<file path="src/rtl/afe_sync_sequencer.sv">
// afe_sync_sequencer: drives the AFE sync pin. After enable it issues one
// delayed initial sync, then serves level resync requests round-robin.
// Each pulse is pre-delayed by `delay` cycles, lasts max(pulse_len,1) cycles
// and is followed by HOLDOFF low cycles before the next grant.
// Optional feature macro: AFE_SYNC_AUTO_RESYNC_EN (periodic automatic resync
// after RESYNC_PERIOD idle cycles in READY).
module afe_sync_sequencer #(
  parameter int NUM_REQ       = 4,
  parameter int CNT_W         = 20,
  parameter int PLEN_W        = 4,
  parameter int HOLDOFF       = 16,
  parameter int RESYNC_PERIOD = 1000000
) (
  input  logic               clk,
  input  logic               reset_n,
  input  logic               enable,
  input  logic [CNT_W-1:0]   delay,
  input  logic [PLEN_W-1:0]  pulse_len,
  input  logic [NUM_REQ-1:0] req,
  output logic [NUM_REQ-1:0] grant,
  output logic [NUM_REQ-1:0] done,
  output logic               sync,
  output logic               busy,
  output logic               locked
);

  localparam int PTR_W = $clog2(NUM_REQ);
  localparam int HO_W  = (HOLDOFF < 1) ? 1 : $clog2(HOLDOFF + 1);
`ifdef AFE_SYNC_AUTO_RESYNC_EN
  localparam int TMR_W = (RESYNC_PERIOD < 2) ? 1 : $clog2(RESYNC_PERIOD);
`else
  localparam int unused_resync_period = RESYNC_PERIOD;
`endif

  typedef enum logic [2:0] {
    S_IDLE,
    S_WAIT,
    S_PULSE,
    S_GAP,
    S_READY
  } state_t;

  state_t             state;
  logic [CNT_W-1:0]   cnt;
  logic [PLEN_W-1:0]  pcnt;
  logic [HO_W-1:0]    gcnt;
  logic [PTR_W-1:0]   ptr;
  logic [PTR_W-1:0]   pick_idx;
  logic [PTR_W-1:0]   next_ptr;
  logic [PTR_W-1:0]   scan_idx;
  logic               pick_vld;
  logic               en_q;
`ifdef AFE_SYNC_AUTO_RESYNC_EN
  logic [TMR_W-1:0]   tmr;
`endif

  // Round-robin scan: walk from the highest offset down so the set bit
  // nearest to (at or after) the pointer is the one left standing.
  always_comb begin
    pick_vld = 1'b0;
    pick_idx = '0;
    scan_idx = '0;
    for (int k = NUM_REQ - 1; k >= 0; k--) begin
      scan_idx = PTR_W'((int'(ptr) + k) % NUM_REQ);
      if (req[scan_idx]) begin
        pick_vld = 1'b1;
        pick_idx = scan_idx;
      end
    end
  end

  assign next_ptr = (pick_idx == PTR_W'(NUM_REQ - 1)) ? '0 : pick_idx + 1'b1;

  // Enable history: the initial sequence starts only once enable has been
  // seen high on a previous edge, giving the delay+2 edge initial latency.
  always_ff @(posedge clk or negedge reset_n) begin
    if (!reset_n) begin
      en_q <= 1'b0;
    end else begin
      en_q <= enable;
    end
  end

  // Sequencer FSM with registered sync/grant/done/busy/locked outputs.
  always_ff @(posedge clk or negedge reset_n) begin
    if (!reset_n) begin
      state  <= S_IDLE;
      cnt    <= '0;
      pcnt   <= '0;
      gcnt   <= '0;
      ptr    <= '0;
      sync   <= 1'b0;
      grant  <= '0;
      done   <= '0;
      busy   <= 1'b0;
      locked <= 1'b0;
`ifdef AFE_SYNC_AUTO_RESYNC_EN
      tmr    <= '0;
`endif
    end else begin
      done <= '0;
      if (!enable) begin
        // Abort: drop everything except the arbitration pointer.
        state  <= S_IDLE;
        cnt    <= '0;
        pcnt   <= '0;
        gcnt   <= '0;
        sync   <= 1'b0;
        grant  <= '0;
        busy   <= 1'b0;
        locked <= 1'b0;
      end else begin
        case (state)
          S_IDLE: begin
            if (en_q) begin
              cnt   <= delay;
              busy  <= 1'b1;
              state <= S_WAIT;
            end
          end
          S_WAIT: begin
            if (cnt == '0) begin
              pcnt  <= (pulse_len == '0) ? PLEN_W'(1) : pulse_len;
              sync  <= 1'b1;
              state <= S_PULSE;
            end else begin
              cnt <= cnt - 1'b1;
            end
          end
          S_PULSE: begin
            if (pcnt <= PLEN_W'(1)) begin
              sync   <= 1'b0;
              done   <= grant;
              locked <= 1'b1;
              if (HOLDOFF == 0) begin
                busy  <= 1'b0;
                grant <= '0;
                state <= S_READY;
`ifdef AFE_SYNC_AUTO_RESYNC_EN
                tmr   <= TMR_W'(RESYNC_PERIOD - 1);
`endif
              end else begin
                gcnt  <= HO_W'(HOLDOFF);
                state <= S_GAP;
              end
            end else begin
              pcnt <= pcnt - 1'b1;
            end
          end
          S_GAP: begin
            if (gcnt <= HO_W'(1)) begin
              busy  <= 1'b0;
              grant <= '0;
              state <= S_READY;
`ifdef AFE_SYNC_AUTO_RESYNC_EN
              tmr   <= TMR_W'(RESYNC_PERIOD - 1);
`endif
            end else begin
              gcnt <= gcnt - 1'b1;
            end
          end
          S_READY: begin
            if (pick_vld) begin
              grant <= NUM_REQ'(1) << pick_idx;
              ptr   <= next_ptr;
              cnt   <= delay;
              busy  <= 1'b1;
              state <= S_WAIT;
            end
`ifdef AFE_SYNC_AUTO_RESYNC_EN
            else if (tmr == '0) begin
              // Automatic resync: ownerless, so grant and done stay 0.
              cnt   <= delay;
              busy  <= 1'b1;
              state <= S_WAIT;
            end else begin
              tmr <= tmr - 1'b1;
            end
`endif
          end
          default: state <= S_IDLE;
        endcase
      end
    end
  end

endmodule
</file>
<file path="config.mk">
export PLATFORM = ihp-sg13g2
export DESIGN_NAME = afe_sync_sequencer
export DESIGN_NICKNAME = d
export VERILOG_FILES = /design/src/rtl/afe_sync_sequencer.sv
export SDC_FILE = /design/constraint.sdc
export NUM_CORES = 1
export LEC_CHECK = 0
export BUFFER_PORTS_ARGS = -buffer_cell sg13g2_buf_2
export CAP_MARGIN = 20
export CELL_PAD_IN_SITES_DETAIL_PLACEMENT = 1
export CELL_PAD_IN_SITES_GLOBAL_PLACEMENT = 2
export CORE_ASPECT_RATIO = 0.7
export CORE_UTILIZATION = 35
export DETAILED_ROUTE_END_ITERATION = 7
export GPL_ROUTABILITY_DRIVEN = 1
export PLACE_DENSITY = 0.77
export SETUP_SLACK_MARGIN = 0.02
export SKIP_LAST_GASP = 1
export SLEW_MARGIN = 0
export SYNTH_ARGS = -nofsm -noshare
export SYNTH_HDL_FRONTEND = slang
export SYNTH_SLANG_ARGS = --single-unit
</file>
<file path="constraint.sdc">
create_clock -name clk -period 1.48 [get_ports clk]
set_input_delay 0.296 -clock clk [delete_from_list [all_inputs] [get_ports clk]]
set_output_delay 0.296 -clock clk [all_outputs]
set_load 0.05 [all_outputs]
</file>
## After elaboration in Yosys (flattened, before gate mapping)

Cells that the tools add are included.

| operators by class | value |
|---|---|
| equal/unequal tests | 20 |
| shifts and indexed selects | 1 |
| reduce and logical (&&, ||, !) cells | 12 |
| $add $sub $neg | 7 |
| multiplexer cells | 57 |
| magnitude comparators | 6 |

Operators by type and width:

| cell | count |
|---|---|
| $mux 20 | 4 |
| $pmux 20 s3 | 1 |
| $mux 4 | 10 |
| $ne 3x3->1 const B | 8 |
| $logic_not 20->1 | 1 |
| $sub 20x1->20 const B | 1 |
| $mux 1 | 18 |
| $mux 3 | 6 |
| $pmux 4 s2 | 2 |
| $mux 5 | 3 |
| $pmux 3 s5 | 1 |
| $reduce_and 3->1 | 5 |
| $lt 2x3->1 const B | 4 |
| $mux 2 | 5 |
| $pmux 5 s2 | 1 |
| $ne 3x1->1 const B | 3 |
| $bmux 1 s2 | 4 |
| $ne 4x1->1 const B | 2 |
| $reduce_and 4->1 | 2 |
| $eq 3x2->1 const B | 2 |
| $le 5x1->1 const B | 1 |
| $reduce_and 5->1 | 1 |
| $sub 5x1->5 const B | 1 |
| $add 2x1->2 const B | 2 |
| 13 further kinds | 15 |

| word-level totals | value |
|---|---|
| input bits | 31 |
| logic and storage cells | 114 |
| output and inout port bits | 11 |
| bits in registers | 46 |

## Depth between registers and ports, before layout

Gate-level depths: netlist (run 1).

| depth | value |
|---|---|
| word-level depth | 11 |
| mapped depth | 7 |
| depth with buffers taken out | 5 |

## Worst setup path after synthesis (run 1)

Ideal clock, no wire load.

| path | value |
|---|---|
| path kind | input to register |
| from | input enable |
| to | register cnt[14] |
| stages | 7 |
| setup time | 0.117 ns |
| setup slack | 0.169 ns |
| arrival time | 1.194 ns |
| required time | 1.363 ns |
| path buffers | 2 |
| cell sequence | buf_4 -> nand2b_1 -> nand2b_1 -> buf_1 -> or4_1 -> a221oi_1 -> a21o_1 |

| between the ends | value |
|---|---|
| longest elaborated chain between the ends | 2 |
| elaborated cells between the ends (all ways) | 6 |

RTL lines:

| element | RTL line | source |
|---|---|---|
| from (decl) | 16 | `input logic enable,` |
| $ne 4x1->1 (no source line) / $ne 3x3->1 (equally long branches) | -- |  |
| $reduce_and 4->1 (no source line) | -- |  |
| to (signal assigned) | 116 | `cnt <= delay;` |
| to (signal assigned) | 127 | `cnt <= cnt - 1'b1;` |
| to (signal assigned) | 166 | `cnt <= delay;` |
| to (decl) | 44 | `logic [CNT_W-1:0] cnt;` |

Several ways; a longest one is shown, not always the timed one.
A chain may end at the register's enable or synchronous reset.

## Worst setup path after layout (run 1)

| path | value |
|---|---|
| from | register cnt[14] |
| to | register cnt[0] |

| between the ends | value |
|---|---|
| longest elaborated chain between the ends | 3 |

RTL lines:

| element | RTL line | source |
|---|---|---|
| $logic_not 20->1 | 122 | `if (cnt == '0) begin` |
| $ne 3x3->1 (no source line) | -- |  |
| $reduce_and 4->1 (no source line) | -- |  |

No other way between the ends.

==> results of run 1 <==
[cells in the mapped netlist (all sizes together)]
master | count | area, µm²
a22oi | 16 | 173.6
nor2 | 30 | 217.7
a21oi | 14 | 127.0
nand4 | 6 | 65.32
inv | 12 | 65.32
and4 | 1 | 14.52
mux2 | 4 | 72.58
or3 | 8 | 101.6
or4 | 5 | 72.58
nor4 | 12 | 141.5
xnor2 | 3 | 43.55
nor2b | 6 | 54.43
or2 | 10 | 92.53
and2 | 3 | 27.22
o21ai | 42 | 381.0
nand2 | 30 | 217.7
nand2b | 15 | 136.1
dfrbpq | 46 | 2253
nor3 | 19 | 179.6
and3 | 6 | 76.20
a21o | 20 | 254.0
nand3 | 20 | 181.4
buf | 22 | 190.5
a221oi | 6 | 87.09
nand3b | 5 | 63.50
[flip-flops by register name, summed over array words and instances (netlist names)]
name    cells
locked      1
done        4
grant       4
busy        1
ptr         2
en_q        1
sync        1
cnt        20
gcnt        5
state       3
pcnt        4
[power breakdown]
part	total, W	internal [W]	switching [W]
combinational	0.00214	0.000860	0.00128
clock	0.000767	0.000451	0.000316
sequential	0.00236	0.00217	0.000195
[routing by layer]
metal	global-route usage	up-vias	routed length (µm)
Metal5	0	-	7
Metal4	0	2	282
Metal3	0.1255	58	6483
Metal2	0.1631	1404	6447
Metal1	-	1543	-
[layout make-up]
class | instances | area, µm²
Timing Repair Buffer | 110 | 916.3
Sequential cell | 46 | 2255
Inverter | 12 | 65.32
Clock buffer | 9 | 212.3
Multi-Input combinational cell | 281 | 2812
Fill cell | 1064 | 8116
Clock inverter | 2 | 10.89
[worst max-delay path, cell delays in order, from the launching register on]
cell and delay (ps):
dfrbpq_1 230, nor4_2 230, buf_1 140, nand4_1 130, o21ai_1 160, buf_2 160, a221oi_1 100, a21o_1 130
[final timing paths]
path | end | slack, ps | cells past startpoint
max | cnt[0]$_DFFE_PN0P_ | 80 | 7
min | cnt[19]$_DFFE_PN0P_ | 290 | 3
max reg2reg | cnt[0]$_DFFE_PN0P_ | 80 | 7
min reg2reg | grant[0]$_DFFE_PN0P_ | 300 | 2
max in group asynchronous | cnt[12]$_DFFE_PN0P_ | 700 | 3
min in group asynchronous | ptr[0]$_DFFE_PN0P_ | 320 | 1
[per-stage QoR]
stage | worst slack, ps | util | area (µm²) | TNS (ps) | instances
6_report | 82.89 | 0.4359 | 6272 | 0 | 460
5_1_grt | -24.28 | 0.4359 | 6272 | -44.48 | 460
4_1_cts | 27.78 | 0.4310 | 6202 | 0 | 456
3_5_place_dp | 36.35 | 0.4150 | 5971 | 0 | 444
3_3_place_gp | 55.67 | 0.4150 | 5971 | 0 | 444
2_1_floorplan | 169.3 | - | 5291 | 0 | 361
[placed cells by master (no fill, tap or decap), types with 10 or more instances in the layout]
cell type	instances
inv_1	14
nor2_1	30
nand3_1	20
nand2b_1	15
buf_2	56
buf_8	10
dfrbpq_1	45
a22oi_1	16
nand2_1	30
buf_1	53
a21oi_1	14
nor3_1	17
a21o_1	20
o21ai_1	42
[what timing repair did]
| item | CTS | global route |
|---|---|---|
| pin swaps | 1 | 4 |
| hold buffers | 0 | 0 |
| gates resized for setup | 0 | 8 |
| setup endpoints to repair | 3 | 27 |
| setup buffers | 1 | 4 |
[kinds of logic after synthesis]
kind of cell | count (synthesis)
AOI/OAI and AO/OA | 98
xor gates and xnor gates | 3
muxes | 4
buffers and inverters | 34
and+or+nand+nor | 176
DFF | 46
==> flow_metrics.env, run 1 <==
export IMPL_status="finished, final reports clean"
export IMPL_p_total_w=0.005272
export IMPL_worst_setup_path_type="reg2reg"
export IMPL_drv_slew=0
export IMPL_fp_coreArea_um2=14390
export IMPL_fin_crit_ps=1397
export IMPL_final_nets=491
export IMPL_worstSetupEndpointType="register"
export IMPL_cp_arrival_ps=1460
export IMPL_holdWs_ps=288.1
export IMPL_synth_comb_area_leader="simple AND/OR/NAND/NOR gates"
export IMPL_synth_fp_nets=392
export IMPL_io_buffers=41
export IMPL_boundaryPins=42
export IMPL_synthMuxAreaShare=0.01372
export IMPL_dp_hpwl_um=10220
export IMPL_p_leak_nw=488.7
export IMPL_rr_startpoint="cnt[14]$_DFFE_PN0P_"
export IMPL_cts_made_buffers=9
export IMPL_slew_headroom=0.8853
export IMPL_yosys_warnings=1
export IMPL_period_share=0.9440
export IMPL_clk_latency_ps=180
export IMPL_clk_path_buf_depth=2
export IMPL_num_rows=26
export IMPL_hp_class="in2reg"
export IMPL_globalRouteOverflowTotal=0
export IMPL_crit_fanout=6
export IMPL_setup_viol=0
export IMPL_power_density_nw_per_um2=840.6
export IMPL_root_buffer="buf_8"
export IMPL_vdd_ir_drop_max_uv=6773
export IMPL_first_pass_iters=4
export IMPL_antenna_cells=0
export IMPL_crit_start="cnt[14]$_DFFE_PN0P_"
export IMPL_htreeDepth=3
export IMPL_yosys_area_share_simple=0.3104
export IMPL_grt_pass1_vias=3231
export IMPL_syn_area_per_cell_um2=14.66
export IMPL_holdCritStartpoint="delay[19]"
export IMPL_synth_cells=361
export IMPL_wl_per_cell_um=28.74
export IMPL_routed_wl_um=13220
export IMPL_ys_seq_area_frac=0.4260
export IMPL_cp_data_required_time_ps=1540
export IMPL_synth_compound_area_frac=0.1933
export IMPL_die_x_um=182.0
export IMPL_grt_pass1_wl_um=20790
export IMPL_layout_drive_gt1_share=0.1609
export IMPL_skew_ps=6.097
export IMPL_drc=0
export IMPL_max_slew_worst_pin_slew_ps=287.7
export IMPL_drtIter0Drc=162
export IMPL_n_tap_cell=0
export IMPL_area_growth_pct=18.55
export IMPL_grt_max_degree=9
export IMPL_cap_violations=0
export IMPL_synth_distinct_cells=30
export IMPL_max_freq_mhz=715.8
export IMPL_hold_viol=0
export IMPL_vias=3007
export IMPL_ys_ff_latch=46
export IMPL_initial_core_util=0.3677
export IMPL_clk_pin_slew_ps=30
export IMPL_drv_fanout=0
export IMPL_cts_sinks=46
export IMPL_vias_per_cell=6.537
export IMPL_postRouteAntennaNets=0
export IMPL_die_h_um=137.9
export IMPL_grt_usage=0.07125
export IMPL_synthXorXnorAreaFrac=0.008231
export IMPL_cp_start_kind="register"
export IMPL_antenna_found_initial=0
export IMPL_tritoncts="built"
export IMPL_synth_area_um2=5291
export IMPL_place_congestion=0.5051
export IMPL_die_area_um2=25080
Note: power is estimated with default switching activity, not from simulation.
==> run 2, diff against run 1 <==
--- a/config.mk
+++ b/config.mk
@@ -5,7 +5,7 @@
 export SDC_FILE = /design/constraint.sdc
 export NUM_CORES = 1
 export LEC_CHECK = 0
-export BUFFER_PORTS_ARGS = -buffer_cell sg13g2_buf_2
+export BUFFER_PORTS_ARGS = -buffer_cell sg13g2_buf_4
 export CAP_MARGIN = 20
 export CELL_PAD_IN_SITES_DETAIL_PLACEMENT = 1
 export CELL_PAD_IN_SITES_GLOBAL_PLACEMENT = 2
==> run 2 against run 1 <==
  * Utilization up 1.3 points
  * Setup slack better by 11 ps
  * Combinational power down 3%
  * Highest routed layer is now Metal4
==> flow_metrics.env, run 2 (synthesized netlist as in run 1, its figures left out) <==
export IMPL_status="finished, final reports clean"
export IMPL_worst_setup_path_type="reg2reg"
export IMPL_clk_latency_ps=180
export IMPL_vias_per_cell=6.399
export IMPL_p_leak_nw=487.1
export IMPL_area_growth_pct=22.15
export IMPL_period_share=0.9365
export IMPL_tritoncts="built"
export IMPL_dpl_instance_area_um2=6193
export IMPL_post_place_ws_ps=-9.405
export IMPL_cp_data_required_time_ps=1540
export IMPL_wl_per_cell_um=28.01
export IMPL_hold_viol=0
export IMPL_drv_fanout=0
export IMPL_vias=2918
export IMPL_final_nets=487
export IMPL_root_buffer="buf_8"
export IMPL_fin_tns_setup_ps=0
export IMPL_fin_area_um2=6463
export IMPL_max_slew_worst_pin_slew_ps=348.3
export IMPL_num_rows=26
export IMPL_die_x_um=182.0
export IMPL_fp_coreArea_um2=14390
export IMPL_clk_pin_slew_ps=30
export IMPL_power_density_nw_per_um2=809.6
export IMPL_max_freq_mhz=721.5
export IMPL_antenna_found_initial=0
export IMPL_cts_sinks=46
export IMPL_worstSetupEndpointType="register"
export IMPL_regMostFlops="cnt"
export IMPL_crit_fanout=8
export IMPL_grt_usage=0.07148
export IMPL_setup_viol=0
export IMPL_final_cell_mix="51 x buf_1, 46 x dfrbpq_1, 43 x buf_4"
export IMPL_grt_pass1_vias=3293
export IMPL_cp_arrival_ps=1440
export IMPL_io_buffers=41
export IMPL_routed_wl_um=12770
export IMPL_r2r_end="cnt[15]$_DFFE_PN0P_"
export IMPL_hold_depth=3
export IMPL_r2r_slack_ps=90
export IMPL_cp_start_kind="register"
export IMPL_rsz0062_at_grt="true"
export IMPL_antenna_cells=0
export IMPL_cap_violations=0
export IMPL_vdd_ir_drop_max_uv=11680
export IMPL_initial_core_util=0.3677
export IMPL_htreeDepth=3
export IMPL_postLayoutSetupSlackWorst_ps=93.92
export IMPL_drc=0
export IMPL_largest_register_ff_count=20
export IMPL_globalRouteOverflowTotal=0
export IMPL_n_tap_cell=0
export IMPL_dp_hpwl_um=10360
export IMPL_cts_made_buffers=9
export IMPL_layout_drive_gt1_share=0.1579
export IMPL_rr_startpoint="cnt[7]$_DFFE_PN0P_"
export IMPL_worstHoldEndpoint="cnt[19]$_DFFE_PN0P_"
export IMPL_drv_slew=0
export IMPL_fillers=1038
export IMPL_grt_max_degree=9
export IMPL_top_regs="cnt: 20 flops, gcnt: 5 flops"
export IMPL_drtIter0Drc=112
export IMPL_reg2reg_depth=8
export IMPL_first_pass_iters=4
export IMPL_grt_pass1_wl_um=21070
export IMPL_holdCritStartpoint="delay[19]"
export IMPL_boundaryPins=42
export IMPL_slew_headroom=0.8611
export IMPL_die_area_um2=25080
export IMPL_die_h_um=137.9
export IMPL_hold_buffers=0
export IMPL_fin_crit_ps=1386
export IMPL_skew_ps=4.395
export IMPL_clk_path_buf_depth=2
export IMPL_postRouteAntennaNets=0
export IMPL_final_common_cell="buf_1"
export IMPL_hp_class="in2reg"
export IMPL_place_congestion=0.5038
==> run 2: cell types whose count changed in the layout (fill, tap and decap cells not counted), sizes merged <==
cell  delta
buf      -4
==> run 2: worst max-delay path, stage by stage, from the launching register on <==
cell and delay (ps):
dfrbpq_1 210, nor4_2 170, nand4_1 150, buf_2 130
buf_2 130, buf_1 120, nor4_2 150, o21ai_1 90
a21o_1 130
==> run 2: repair_timing <==
action                                  4_1_cts  5_1_grt
endpoints found under the setup margin        1        8
resized for setup                             2        5
setup buffers                                 0        1
pin swaps                                     0        2
==> run 2: metal layers <==
layer,up-vias,track usage,wire length [µm]
Metal5,-,0,0
Metal4,0,0,52
Metal3,14,0.1289,6469
Metal2,1371,0.1597,6250
Metal1,1533,-,-
==> run 2: layout make-up <==
class | count | area (µm²) | share of cell area
Multi-Input combinational cell | 281 | 2818 | 0.4360
Sequential cell | 46 | 2253 | 0.3487
Timing Repair Buffer | 106 | 1103 | 0.1707
Clock buffer | 9 | 212.3 | 0.03285
Inverter | 12 | 65.32 | 0.01011
Clock inverter | 2 | 10.89 | 0.001684
==> run 2: how the worst max path moves through the flow <==
| stage | startpoint | endpoint | slack [ps] | depth (start not counted) |
|---|---|---|---|---|
| final | cnt[7]$_DFFE_PN0P_ | cnt[15]$_DFFE_PN0P_ | 90 | 8 |
| after global routing | cnt[7]$_DFFE_PN0P_ | cnt[15]$_DFFE_PN0P_ | -30 | 8 |
| after CTS | cnt[7]$_DFFE_PN0P_ | cnt[15]$_DFFE_PN0P_ | 40 | 8 |
| after detailed placement | cnt[7]$_DFFE_PN0P_ | cnt[15]$_DFFE_PN0P_ | -9 | 8 |
| after global placement | cnt[7]$_DFFE_PN0P_ | cnt[15]$_DFFE_PN0P_ | 20 | 8 |
| after floorplan | enable | cnt[14]$_DFFE_PN0P_ | 170 | 7 |
==> run 2: per-stage QoR <==
step / total power [W] / hold slack [ps] / util / instances
after floorplan: 0.003717 / 276.4 / - / 361
after global placement: 0.004376 / 289.5 / 0.4304 / 444
after detailed placement: 0.004411 / 296.8 / 0.4304 / 444
after CTS: 0.005219 / 282.1 / 0.4474 / 455
after global routing: 0.005577 / 304.8 / 0.4492 / 456
final: 0.005233 / 294.8 / 0.4492 / 456
==> run 2: power by group <==
group / switching [W] / internal, W
clock: 0.000322 / 0.000451
combinational: 0.00121 / 0.000872
sequential: 0.000211 / 0.00217
==> run 3, diff against run 2 <==
--- a/config.mk
+++ b/config.mk
@@ -11,9 +11,11 @@
 export CELL_PAD_IN_SITES_GLOBAL_PLACEMENT = 2
 export CORE_ASPECT_RATIO = 0.7
 export CORE_UTILIZATION = 35
+export CTS_BUF_LIST = sg13g2_buf_2
 export DETAILED_ROUTE_END_ITERATION = 7
 export GPL_ROUTABILITY_DRIVEN = 1
 export PLACE_DENSITY = 0.77
+export REMOVE_ABC_BUFFERS = 1
 export SETUP_SLACK_MARGIN = 0.02
 export SKIP_LAST_GASP = 1
 export SLEW_MARGIN = 0
==> run 3 against run 2 <==
  * Setup slack gained 27 ps
  * Final area fell by 0.42%
  * Combinational power up 7%
  * Global-route usage increased by 0.14 points
  * Routed wire length up 4.0%
  * Critical endpoint is now cnt[4]$_DFFE_PN0P_
  * Highest routed layer is now Metal5
==> flow_metrics.env, run 3 (synthesized netlist as in run 1, its figures left out) <==
export IMPL_final_common_cell="buf_1"
export IMPL_first_pass_iters=6
export IMPL_max_slew_worst_pin_slew_ps=327.9
export IMPL_p_comb_frac=0.446
export IMPL_cp_data_required_time_ps=1630
export IMPL_grt_pass1_vias=3263
export IMPL_largest_register_ff_count=20
export IMPL_num_rows=26
export IMPL_skew_ps=21.52
export IMPL_crit_slowest_cell="and4_2"
export IMPL_clk_pin_slew_ps=70
export IMPL_p_leak_nw=487.2
export IMPL_antenna_cells=0
export IMPL_area_growth_pct=21.64
export IMPL_cts_made_buffers=9
export IMPL_p_total_w=0.004982
export IMPL_fin_crit_ps=1359
export IMPL_layout_drive_gt1_share=0.1627
export IMPL_cts_sinks=46
export IMPL_cp_start_kind="register"
export IMPL_grt_max_degree=9
export IMPL_worst_setup_path_type="reg2reg"
export IMPL_die_area_um2=25080
export IMPL_wl_per_cell_um=28.82
export IMPL_critPathTopFamily="simple AND/OR/NAND/NOR gates"
export IMPL_cp_arrival_ps=1510
export IMPL_initial_core_util=0.3677
export IMPL_drtIter0Drc=141
export IMPL_grt_pass1_wl_um=21330
export IMPL_vias=2960
export IMPL_power_frac_seq=0.471
export IMPL_p_sw_w=0.001752
export IMPL_die_h_um=137.9
export IMPL_regMostFlops="cnt"
export IMPL_top_regs="cnt: 20 flops, gcnt: 5 flops"
export IMPL_wl_metal2_um=6729
export IMPL_power_internal_w=0.003230
export IMPL_worstPathCellList="nor4_2 > buf_1 > and4_2 > nand3_1 > buf_1 > nand3_1 > a21o_1"
export IMPL_crit_fanout=8
export IMPL_antenna_found_initial=0
export IMPL_hp_class="in2reg"
export IMPL_hold_viol=0
export IMPL_root_buffer="buf_2"
export IMPL_die_x_um=182.0
export IMPL_max_freq_mhz=736.0
export IMPL_fp_coreArea_um2=14390
export IMPL_hold_buffers=0
export IMPL_worstSetupEndpointType="register"
export IMPL_cap_violations=0
export IMPL_fin_area_um2=6436
export IMPL_wl_metal3_um=6445
export IMPL_clkPwrFrac=0.083
export IMPL_vdd_ir_drop_max_uv=7369
export IMPL_routed_wl_um=13290
export IMPL_drv_slew=0
export IMPL_status="finished, final reports clean"
export IMPL_postLayoutSetupSlackWorst_ps=121.3
export IMPL_dpl_instance_area_um2=6271
export IMPL_power_density_nw_per_um2=774.2
export IMPL_drc=0
export IMPL_period_share=0.9180
export IMPL_tritoncts="built"
export IMPL_wl_metal4_um=101
export IMPL_io_buffers=41
export IMPL_boundaryPins=42
export IMPL_grt_usage=0.07292
export IMPL_post_place_ws_ps=31.90
export IMPL_place_congestion=0.4735
export IMPL_dp_hpwl_um=10510
export IMPL_sw_frac_of_total=0.3516
export IMPL_crit_buf_inv=2
export IMPL_final_cell_mix="54 x buf_1, 46 x dfrbpq_1, 43 x buf_4"
export IMPL_postRouteAntennaNets=0
export IMPL_drv_fanout=0
export IMPL_htreeDepth=3
export IMPL_clk_path_buf_depth=2
export IMPL_rsz0062_at_grt="true"
export IMPL_setup_viol=0
export IMPL_n_tap_cell=0
export IMPL_vias_per_cell=6.421
export IMPL_final_nets=492
export IMPL_clk_latency_ps=270
export IMPL_critPathMaxStageDelay_ps=240
export IMPL_globalRouteOverflowTotal=0
export IMPL_slew_headroom=0.8692
-- run 3: path summary, 6_finish.rpt --
kind | endpoint | slack (ps) | from | cells after the start
max | cnt[4]$_DFFE_PN0P_ | 120 | cnt[0]$_DFFE_PN0P_ | 7
min | cnt[19]$_DFFE_PN0P_ | 190 | delay[19] | 3
max reg2reg | cnt[4]$_DFFE_PN0P_ | 120 | cnt[0]$_DFFE_PN0P_ | 7
min reg2reg | done[1]$_DFF_PN0_ | 310 | grant[1]$_DFFE_PN0P_ | 1
max in group asynchronous | ptr[0]$_DFFE_PN0P_ | 870 | reset_n | 3
min in group asynchronous | cnt[4]$_DFFE_PN0P_ | 240 | reset_n | 1
-- run 3: power groups by stage --
| stage | logic [W] | registers (W) | clock network, W |
|---|---|---|---|
| 6_report | 0.00222 | 0.00235 | 0.000413 |
| 5_1_grt | 0.00247 | 0.00238 | 0.000476 |
| 4_1_cts | 0.00214 | 0.00234 | 0.000431 |
| 3_5_place_dp | 0.00213 | 0.00237 | 0 |
| 3_3_place_gp | 0.00208 | 0.00236 | 0 |
| 2_1_floorplan | 0.00122 | 0.00239 | 0 |
-- run 3: repair_timing --
| item | 4_1_cts | 5_1_grt |
|---|---|---|
| setup buffers | 0 | 4 |
| gates resized for setup | 1 | 5 |
| hold endpoints to repair | 0 | 0 |
| pin swaps | 0 | 3 |
| endpoints found under the setup margin | 8 | 21 |
-- run 3: area by class of cell --
cell class / instances / area (µm²)
multi-input combinational: 281 / 2823
sequential: 46 / 2253
inverter: 12 / 65.32
fill: 1038 / 7953
clock inverter: 2 / 10.89
timing repair buffer: 111 / 1201
clock buffer: 9 / 81.65
-- run 3: routing by layer --
| metal | GRT usage | part of all wire | up-vias |
|---|---|---|---|
| Metal1 | - | - | 1540 |
| Metal2 | 0.1683 | 0.51 | 1388 |
| Metal3 | 0.1274 | 0.49 | 30 |
| Metal4 | 0 | 0.0076 | 2 |
| Metal5 | 0 | 0.00060 | - |
-- run 3: metrics by stage --
step	utilization	std cells	hold slack, ps	setup TNS (ps)
global placement	0.4358	446	291.0	0
detailed placement	0.4358	446	298.4	0
floorplan	-	339	276.4	-4049
CTS	0.4424	457	167.4	0
global route	0.4473	461	176.1	0
finish	0.4473	461	191.3	0
-- run 3: tightest hold or removal path: cells and delay by family --
| kind | cells | cell delay (ps) |
|---|---|---|
| AOI/OAI and AO/OA | 1 | 40 |
| buffers and inverters | 1 | 60 |
| and+or+nand+nor | 1 | 30 |
